File: src/rtl/mux4_rr_arbiter.sv
// Registered round-robin arbiter that owns the select pair of a gate-level 4:1 mux.
// Define MUX_ARB_HOLD_EN to let a winner keep the mux for up to HOLD cycles.

module mux4_gate (
    input  logic s0,
    input  logic s1,
    input  logic s2,
    input  logic s3,
    input  logic x0,
    input  logic x1,
    output logic y
);
    logic nx0;
    logic nx1;
    logic t0;
    logic t1;
    logic t2;
    logic t3;

    assign nx0 = ~x0;
    assign nx1 = ~x1;
    assign t0  = nx1 & nx0 & s0;
    assign t1  = nx1 &  x0 & s1;
    assign t2  =  x1 & nx0 & s2;
    assign t3  =  x1 &  x0 & s3;
    assign y   = t0 | t1 | t2 | t3;
endmodule

module mux4_rr_arbiter #(
    parameter int HOLD = 4
) (
    input  logic       clk,
    input  logic       rst,
    input  logic [3:0] req,
    input  logic [3:0] d,
    output logic [3:0] gnt,
    output logic [1:0] sel,
    output logic       out,
    output logic       valid,
    output logic       busy
);
    typedef enum logic {
        IDLE  = 1'b0,
        GRANT = 1'b1
    } state_t;

    localparam logic [3:0] HOLD_LIM = 4'(HOLD);

    state_t     state;
    logic [1:0] last;
    logic [3:0] cnt;

    logic [1:0] search_ptr;
    logic       win_found;
    logic [1:0] win_idx;
    logic       release_now;
    logic       mux_y;

    // The mux sees the registered select, so its output pairs with the grant
    // issued on the previous edge.
    mux4_gate u_mux (
        .s0 (d[0]),
        .s1 (d[1]),
        .s2 (d[2]),
        .s3 (d[3]),
        .x0 (sel[0]),
        .x1 (sel[1]),
        .y  (mux_y)
    );

    // On a release edge the pointer becomes sel, so searching from sel
    // directly gives the same-edge re-arbitration result.
    assign search_ptr = (state == GRANT) ? sel : last;

    always_comb begin
        logic [1:0] cand;
        win_found = 1'b0;
        win_idx   = search_ptr;
        cand      = search_ptr;
        for (int k = 1; k <= 4; k++) begin
            cand = search_ptr + 2'(k);
            if (!win_found && req[cand]) begin
                win_found = 1'b1;
                win_idx   = cand;
            end
        end
    end

`ifdef MUX_ARB_HOLD_EN
    assign release_now = !req[sel] || (cnt >= HOLD_LIM);
`else
    assign release_now = 1'b1;
`endif

    assign busy = (state == GRANT);

    always_ff @(posedge clk or posedge rst) begin
        if (rst) begin
            state <= IDLE;
            gnt   <= 4'b0000;
            sel   <= 2'b00;
            out   <= 1'b0;
            valid <= 1'b0;
            last  <= 2'd3;
            cnt   <= 4'd0;
        end else begin
            case (state)
                IDLE: begin
                    valid <= 1'b0;
                    if (win_found) begin
                        state <= GRANT;
                        gnt   <= 4'b0001 << win_idx;
                        sel   <= win_idx;
                        cnt   <= 4'd1;
                    end else begin
                        gnt <= 4'b0000;
                    end
                end
                GRANT: begin
                    out   <= mux_y;
                    valid <= 1'b1;
                    if (release_now) begin
                        last <= sel;
                        if (win_found) begin
                            gnt <= 4'b0001 << win_idx;
                            sel <= win_idx;
                            cnt <= 4'd1;
                        end else begin
                            state <= IDLE;
                            gnt   <= 4'b0000;
                        end
                    end else if (cnt < HOLD_LIM) begin
                        cnt <= cnt + 4'd1;
                    end
                end
                default: begin
                    state <= IDLE;
                    gnt   <= 4'b0000;
                    valid <= 1'b0;
                end
            endcase
        end
    end
endmodule
File: config.mk
export PLATFORM = asap7
export DESIGN_NAME = mux4_rr_arbiter
export DESIGN_NICKNAME = d
export VERILOG_FILES = /design/src/rtl/mux4_rr_arbiter.sv
export SDC_FILE = /design/constraint.sdc
export NUM_CORES = 1
export LEC_CHECK = 0
export ABC_AREA = 1
export BUFFER_PORTS_ARGS = -buffer_cell BUFx2_ASAP7_75t_R
export CAP_MARGIN = 20
export CORE_MARGIN = 1
export CORE_UTILIZATION = 37
export CORNER = WC
export CTS_CLUSTER_DIAMETER = 30
export CTS_CLUSTER_SIZE = 30
export DETAILED_ROUTE_END_ITERATION = 16
export PLACE_DENSITY = 0.61
export SLEW_MARGIN = 20
export SYNTH_ARGS = -nofsm -noshare
export SYNTH_HDL_FRONTEND = slang
export SYNTH_SLANG_ARGS = --single-unit
File: constraint.sdc
# times in ps, capacitances in fF
create_clock -name clk -period 600 [get_ports clk]
set_input_delay 60 -clock clk [delete_from_list [all_inputs] [get_ports clk]]
set_output_delay 60 -clock clk [all_outputs]
set_load 5 [all_outputs]
=== Word-level counts from Yosys, hierarchy flattened ===
Index checks and enable logic that the tools add are counted.

* Flip-flop bits (word level): 11
* Logic and storage cells: 55
* Memories: 0
* Output and inout bits: 9
* Memory bits (read-only): 0
* Latch bits: 0
* Memory bits (writable): 0

* $add $sub $neg: 3
* $lt $le $gt $ge: 4
* Reductions and logical operators: 6
* Muxes and demuxes: 21
* Shifts and indexed selects: 1
* Equality and inequality tests: 0
* Multiply operators: 0
* Bitwise logic cells: 14
* Div/mod/pow operators: 0

{| class="wikitable"
|+ Operator list
! cell !! count
|-
| 2-bit by 3-bit < comparator with 1-bit output, second input constant || 4
|-
| 2-bit two-way mux || 6
|-
| 1-bit two-way mux || 9
|-
| 1-bit bitwise AND || 8
|-
| 1-bit binary-select mux with 2-bit select || 4
|-
| 2-bit adder, second input constant || 2
|-
| 4-bit two-way mux || 1
|-
| 1-bit by 2-bit left shift with 4-bit output, first input constant || 1
|-
| 1-bit logical AND || 3
|-
| 1-bit logical NOT || 3
|-
| 1-bit inverter || 3
|-
| 1-bit OR || 3
|-
| 2-bit by 1-bit adder with 2-bit output, second input constant || 1
|-
| 1-bit one-hot mux with 2 select lines || 1
|}

=== Logic depth before layout (Yosys ltp) ===
Gate-level depths: netlist of the first run.

* Depth after elaboration: 16
* Depth in mapped cells: 12
* Gate-level depth less buffers: 11

=== Hierarchy ===
Synthesis of the first run repeated with hierarchy kept, for this count alone.

* Cell total of the unflattened synthesis: 123
* Area, all modules: 15.207 um^2

{| class="wikitable"
|+ Modules (own cells, without submodules)
! module !! area each (um^2) !! sequential area each (um^2) !! cells each !! times used
|-
| mux4_rr_arbiter || 14.332 || 4.170 || 114 || 1
|-
| mux4_gate || 0.875 || 0.000 || 9 || 1
|}

=== Least setup slack after synthesis of the first run ===
Ideal clock, no wire load.

* Kind: reg-to-reg
* From: register state (netlist: busy)
* To: register sel[0]
* Arrival: 453.3 ps
* Cell stages (with the launch flop): 11
* Setup slack: 109.8 ps
* Path buffers: 1
* Library setup time: 36.9 ps
* Clock period less this slack: 490.2 ps
* Cell sequence: DFFASRHQNx1 > BUFx12f > NAND2x1 > NAND2x2 > XOR2x2 > NAND2x2 > NAND2x2 > NOR2x2 > NAND2x2 > OAI21x1 > NAND2x1

{| class="wikitable"
|+ RTL lines
! element !! RTL line !! source
|-
| from (decl) || 49 || <nowiki>state_t state;</nowiki>
|-
| from (signal assigned) || 99 || <nowiki>state <= IDLE;</nowiki>
|-
| from (signal assigned) || 111 || <nowiki>state <= GRANT;</nowiki>
|-
| from (signal assigned) || 129 || <nowiki>state <= IDLE;</nowiki>
|-
| 2-bit two-way mux * || - ||
|-
| 2-bit by 1-bit adder with 2-bit output || 81 || <nowiki>cand = search_ptr + 2'(k);</nowiki>
|-
| 1-bit binary-select mux with 2-bit select || 82 || <nowiki>if (!win_found && req[cand]) begin</nowiki>
|-
| 1-bit two-way mux (not written as such) || 82 ||
|-
| 1-bit two-way mux || 82 ||
|-
| 1-bit logical NOT || 82 ||
|-
| 1-bit logical AND || 82 ||
|-
| 1-bit two-way mux || 82 ||
|-
| 1-bit logical NOT || 82 ||
|-
| 1-bit logical AND || 82 ||
|-
| 1-bit two-way mux || 82 ||
|-
| 1-bit logical NOT || 82 ||
|-
| 1-bit logical AND || 82 ||
|-
| 1-bit two-way mux * || 82 ||
|-
| via win_found || 54 || <nowiki>logic win_found;</nowiki>
|-
| to (signal assigned) || 113 || <nowiki>sel <= win_idx;</nowiki>
|-
| to (signal assigned) || 126 || <nowiki>sel <= win_idx;</nowiki>
|-
| to (decl) || 37 || <nowiki>output logic [1:0] sel,</nowiki>
|}

The timed path passes the listed nets; every way through them passes the cells marked *. The select of a mux whose other input is x is not followed.
A chain may end at the register's enable or synchronous reset.

=== Final worst setup path of the first run ===
Same ends and word-level chain as after synthesis.

==> metrics.md, run 1 <==
| Metric | Value |
|---|---|
| Crit path kind | `reg -> reg` |
| Global router's overall resource usage | `0.0500` |
| Critical Path End | `sel[0]` |
| Die ar. | `69.3 sq um` |
| Worst relative slew slack | `0.530` |
| Gpl congestion | `0.503` |
| RSZ-0062 raised after global routing | `false` |
| Post-Route WL | `249 microns` |
| Syn Inst Count | `119` |
| Antenna cells | `0` |
| Largest net degree at the start of global routing | `12` |
| Setup TNS | `0 ps` |
| Final slew viol count | `0` |
| HPWL after DPL | `218 microns` |
| Hold Buf Count CTS | `0` |
| R2R depth | `11` |
| DRT Pass-1 Iters | `2` |
| Bufs on Longest Clock Path | `2` |
| Worst setup startpoint | `busy` |
| Fin crit share | `0.905` |
| Num CTS Buffers | `3` |
| Nets@finish | `160` |
| Die height | `8.32 microns` |
| Area Growth Syn to Fin | `20.6%` |
| Reg-to-Reg Start | `busy` |
| I/O pins | `19` |
| Reg2reg end | `sel[0]` |
| Tmin final | `543 ps` |
| Worst-skew pair later-pin latency | `60 ps` |
| Number of port buffers | `18` |
| Wire per inst | `1.28 microns` |
| Status | `finished clean` |
| Number of distinct library cells after synthesis | `23` |
| Synthesized flop and latch total | `11` |
| DR iter-0 viols | `14` |
| Top post-synthesis cells by area | `DFFASRHQNx1 28%, NOR2x1 13%, NAND2x1 11%` |
| Max-cap check violation count | `0` |
| Total gr overflow | `0` |
| Slew @ Worst Pin | `150 ps` |
| Clk sinks | `11` |
| Critical path endpoint category | `register` |
| Synth Area per Inst | `0.124 sq um` |
| Crit start category | `register` |
| # rows | `23` |
| Drt drc | `0` |
| Vias in the first global route | `1033` |
| Synth warn | `1` |
| Ys async rst share | `1.00` |
| CP arrival | `573 ps` |
| Most common cell in the synthesized netlist | `NOR2x1` |
| Final setup viols | `0` |
| Core Area | `38.9 sq um` |
| CTS-repair resized insts | `0` |
| Max Clock Freq | `1840 MHz` |
| Cell taking the most area after synthesis | `DFFASRHQNx1` |
| Synth top area share | `0.282` |
| Ys flop type | `DFFASRHQNx1` |
| Postcts setup bufs | `0` |
| Flop-to-flop setup slack | `57 ps` |
| Via count | `999` |
| Req. time, crit path | `630 ps` |
| Reg clk slew, reported paths | `31 ps` |
| Final Hold Viols | `0` |
| CTS tree | `built` |
| Hold_ws | `30.5 ps` |
| Vias per cell | `5.12` |
| Antenna-violating nets left | `0` |
| Final Skew | `4.32 ps` |
| Worst Hold Class | `in -> async` |
| First-pass GRT wire length | `434 microns` |
| Share of cells above drive strength 1 | `0.336` |
| Synth Cell Area | `14.8 sq um` |
| H-tree depth | `1` |
| CTS root buffer | `BUFx2` |
| Post-synthesis sequential area ratio | `0.282` |
| Crit path max fanout | `8` |
| Die extent in x | `8.32 microns` |
| Most frequent cells after synthesis | `22 x NOR2x1, 19 x NAND2x1, 13 x INVx1, 13 x OAI21x1, 11 x DFFASRHQNx1` |
| Starting Density | `0.380` |
==> worst max-delay path, cell delays in order, from the launching register on <==
cell,delay [ps]
DFFASRHQNx1,83
BUFx2,70
INVx13,26
NAND2x2,25
NAND2x2,37
XOR2x2,77
NAND2x2,25
NAND2x2,34
NOR2x2,28
NAND2x2,40
OAI21x1,39
NAND2x1,24
==> area by class of cell <==
type / instances / area, sq um
clock buffers: 4 / 0.292
fillers: 230 / 21.1
inverters: 16 / 0.904
multi-input cells: 88 / 9.27
flip-flops and latches: 11 / 4.17
well taps: 46 / 1.34
tie cells: 11 / 0.481
repair buffers: 19 / 1.39
==> logic make-up after synthesis <==
| logic type | after synthesis | share of synthesized area |
|---|---|---|
| other | 1 | 0.00296 |
| buffers and inverters | 19 | 0.0887 |
| XOR/XNOR | 2 | 0.0217 |
| flip-flops | 11 | 0.282 |
| AO/OA/AOI/OAI | 22 | 0.172 |
| AND/OR/NAND/NOR | 64 | 0.433 |
==> cells in the final DEF (no fill, tap or decap), types with 2 or more instances in the layout <==
cell type,instances
AND2x2,4
AND3x1,2
AOI21x1,4
BUFx2,23
DFFASRHQNx1,11
INVx1,13
INVx2,2
NAND2x1,19
NAND2x2,10
NOR2x1,22
OA21x2,3
OAI21x1,13
OR2x2,3
TIEHIx1,11
XOR2x2,2
==> how the worst min path moves through the flow <==
stage | slack (ps) | endpoint | start
after global routing | 37 | busy | rst
after global placement | 104 | gnt[0] | rst
after detailed placement | 106 | gnt[0] | rst
after floorplan | 69 | busy | rst
final | 31 | busy | rst
after CTS | 34 | busy | rst
==> registers in the layout, indices dropped and copies added (netlist names) <==
register and flops:
last 2, sel 2, busy 1, out 1, gnt 4, valid 1
==> per-stage QoR <==
| step | cells | setup WS (ps) | utilization | area [sq um] |
|---|---|---|---|---|
| floorplan | 129 | 110 | - | 15.2 |
| global placement | 191 | 68.3 | 0.451 | 17.6 |
| detailed placement | 191 | 58.7 | 0.451 | 17.6 |
| CTS | 195 | 54.2 | 0.459 | 17.8 |
| global route | 195 | 35.2 | 0.459 | 17.8 |
| finish | 195 | 57.0 | 0.459 | 17.8 |
==> per-layer routing <==
layer	GRT usage	up-vias	share of wire	wire, microns
M7	0	-	0	0
M6	0	0	0	0
M5	0.0269	2	0.048	12
M4	0.00671	11	0.048	12
M3	0.106	32	0.51	127
M2	0.103	538	0.39	96
M1	-	416	-	-
Power of run 1 is not shown: default switching activity piles up to over one toggle a cycle in this logic, so the estimate is an artifact.
==> run 2: changes to the inputs <==
- CORE_MARGIN: 1 -> 3
==> run 2 against run 1 <==
Routed wire length rose by 10%; cell count fell by 1.0%; flip-flop and latch count did not move; count of clock-buffer cells in the layout did not move; via count fell by 1.9%; global-route usage fell by 2.7 points; worst hold slack improved by 1.7 ps; core utilization rose by 1.9 points; final area fell by 0.33%; register-to-register slack barely moved.
==> metrics.md, run 2 (same netlist as run 1, synthesis figures left out) <==
| Metric | Value |
|---|---|
| Status | `finished clean` |
| Final Skew | `4.08 ps` |
| DRT Pass-1 Iters | `2` |
| Top cell by count, worst path | `NAND2x2` |
| Drt drc | `0` |
| Largest register FFs | `4` |
| Starting Density | `0.398` |
| CP arrival | `570 ps` |
| Tmin final | `542 ps` |
| Slew @ Worst Pin | `148 ps` |
| Num CTS Buffers | `3` |
| Die extent in x | `12.3 microns` |
| Final setup viols | `0` |
| GRT M2 Usage | `0.0499` |
| Final slew viol count | `0` |
| Wire per inst | `1.42 microns` |
| Die height | `12.3 microns` |
| Slowest cell on crit path | `DFFASRHQNx1` |
| Highest cell delay on the worst timing path | `88 ps` |
| Placed cells | `189` |
| Fin crit share | `0.903` |
| Number of port buffers | `18` |
| Antenna cells | `0` |
| Global router's overall resource usage | `0.0228` |
| Worst Hold Class | `in -> async` |
| Crit start category | `register` |
| Postcts setup bufs | `0` |
| Critical path endpoint category | `register` |
| Worst relative slew slack | `0.538` |
| Req. time, crit path | `628 ps` |
| I/O pins | `19` |
| Max-cap check violation count | `0` |
| Reg-to-Reg Start | `busy` |
| Biggest regs | `gnt: 4 flops, last: 2 flops, sel: 2 flops` |
| M4 wire len | `18 microns` |
| CP cell instances | `BUFx2 > NAND2x1 > NAND2x2 > XOR2x2 > NAND2x2 > NAND2x2 > NOR2x2 > NAND2x2 > OAI21x1 > NAND2x1` |
| M4 usage | `0.00605` |
| WL M3 | `130 microns` |
| Reg clk slew, reported paths | `30 ps` |
| HPWL after DPL | `249 microns` |
| H-tree depth | `1` |
| Crit path kind | `reg -> reg` |
| DRT M2 WL | `113 microns` |
| Die ar. | `152 sq um` |
| Vias per cell | `5.08` |
| Hold Buf Count CTS | `0` |
| DR iter-0 viols | `23` |
| Non-Filler Instances | `193` |
| CTS root buffer | `BUFx2` |
| Setup TNS | `0 ps` |
| Largest net degree at the start of global routing | `12` |
| Crit path max fanout | `8` |
| Antenna-violating nets left | `0` |
| Biggest register | `gnt` |
| First-pass GRT wire length | `452 microns` |
| Worst setup startpoint | `busy` |
| Clk sinks | `11` |
| Core Area | `37.2 sq um` |
| CTS tree | `built` |
| Post-Route WL | `275 microns` |
| Final Hold Viols | `0` |
| Most Crowded Layer GR | `M2` |
| Gpl congestion | `0.488` |
| Commonest non-fill, non-tap cells in the layout | `23 x BUFx2, 22 x NOR2x1, 19 x NAND2x1` |
| Area Growth Syn to Fin | `20.2%` |
| Commonest non-fill, non-tap cell in the layout | `BUFx2` |
| Via count | `980` |
| Worst-skew pair later-pin latency | `58 ps` |
| Max Clock Freq | `1840 MHz` |
| Nets@finish | `160` |
| RSZ-0062 raised after global routing | `false` |
| Total gr overflow | `0` |
| Vias in the first global route | `968` |
| CTS-repair resized insts | `0` |
| Bufs on Longest Clock Path | `2` |
| Share of cells above drive strength 1 | `0.336` |
| # rows | `22` |
| Grt M3 use | `0.0429` |
-- run 2: through the flow --
| stage | instance area, sq um | setup slack, ps | hold WS, ps | util |
|---|---|---|---|---|
| after global placement | 17.5 | 67.8 | 106 | 0.470 |
| final | 17.8 | 57.9 | 32.2 | 0.478 |
| after floorplan | 15.2 | 110 | 69.4 | - |
| after global routing | 17.8 | 38.3 | 36.6 | 0.478 |
| after detailed placement | 17.5 | 62.0 | 105 | 0.470 |
| after CTS | 17.8 | 57.8 | 33.9 | 0.478 |
-- run 2: metal layers --
| layer | share of wire | up-vias |
|---|---|---|
| M1 | - | 416 |
| M6 | 0 | 0 |
| M3 | 0.47 | 27 |
| M7 | 0 | - |
| M2 | 0.41 | 529 |
| M4 | 0.065 | 8 |
| M5 | 0.047 | 0 |
-- run 2: cell type report --
| type | count | area (sq um) |
|---|---|---|
| fillers | 211 | 19.4 |
| clock buffers | 4 | 0.292 |
| well taps | 44 | 1.28 |
| multi-input cells | 88 | 9.27 |
| repair buffers | 19 | 1.39 |
| flip-flops and latches | 11 | 4.17 |
| tie cells | 11 | 0.481 |
| inverters | 16 | 0.904 |
-- run 2: final timing paths --
path                       endpoint  slack, ps  depth (start not counted)
hold / removal               gnt[2]         32                          2
min in group clk                out         69                          3
max in group asynchronous   last[1]        492                          2
setup reg to reg             sel[0]         58                         10
setup / recovery             sel[0]         58                         10
hold reg to reg                 out        111                          2
-- run 2: critical path: cells and delay by family (launching register included) --
kind	cells	cell delay [ps]
compound gates	1	38
xor+xnor	1	76
flops	1	88
buf+inv	1	68
simple gates	7	238
Power of run 2 is left out for the same reason.
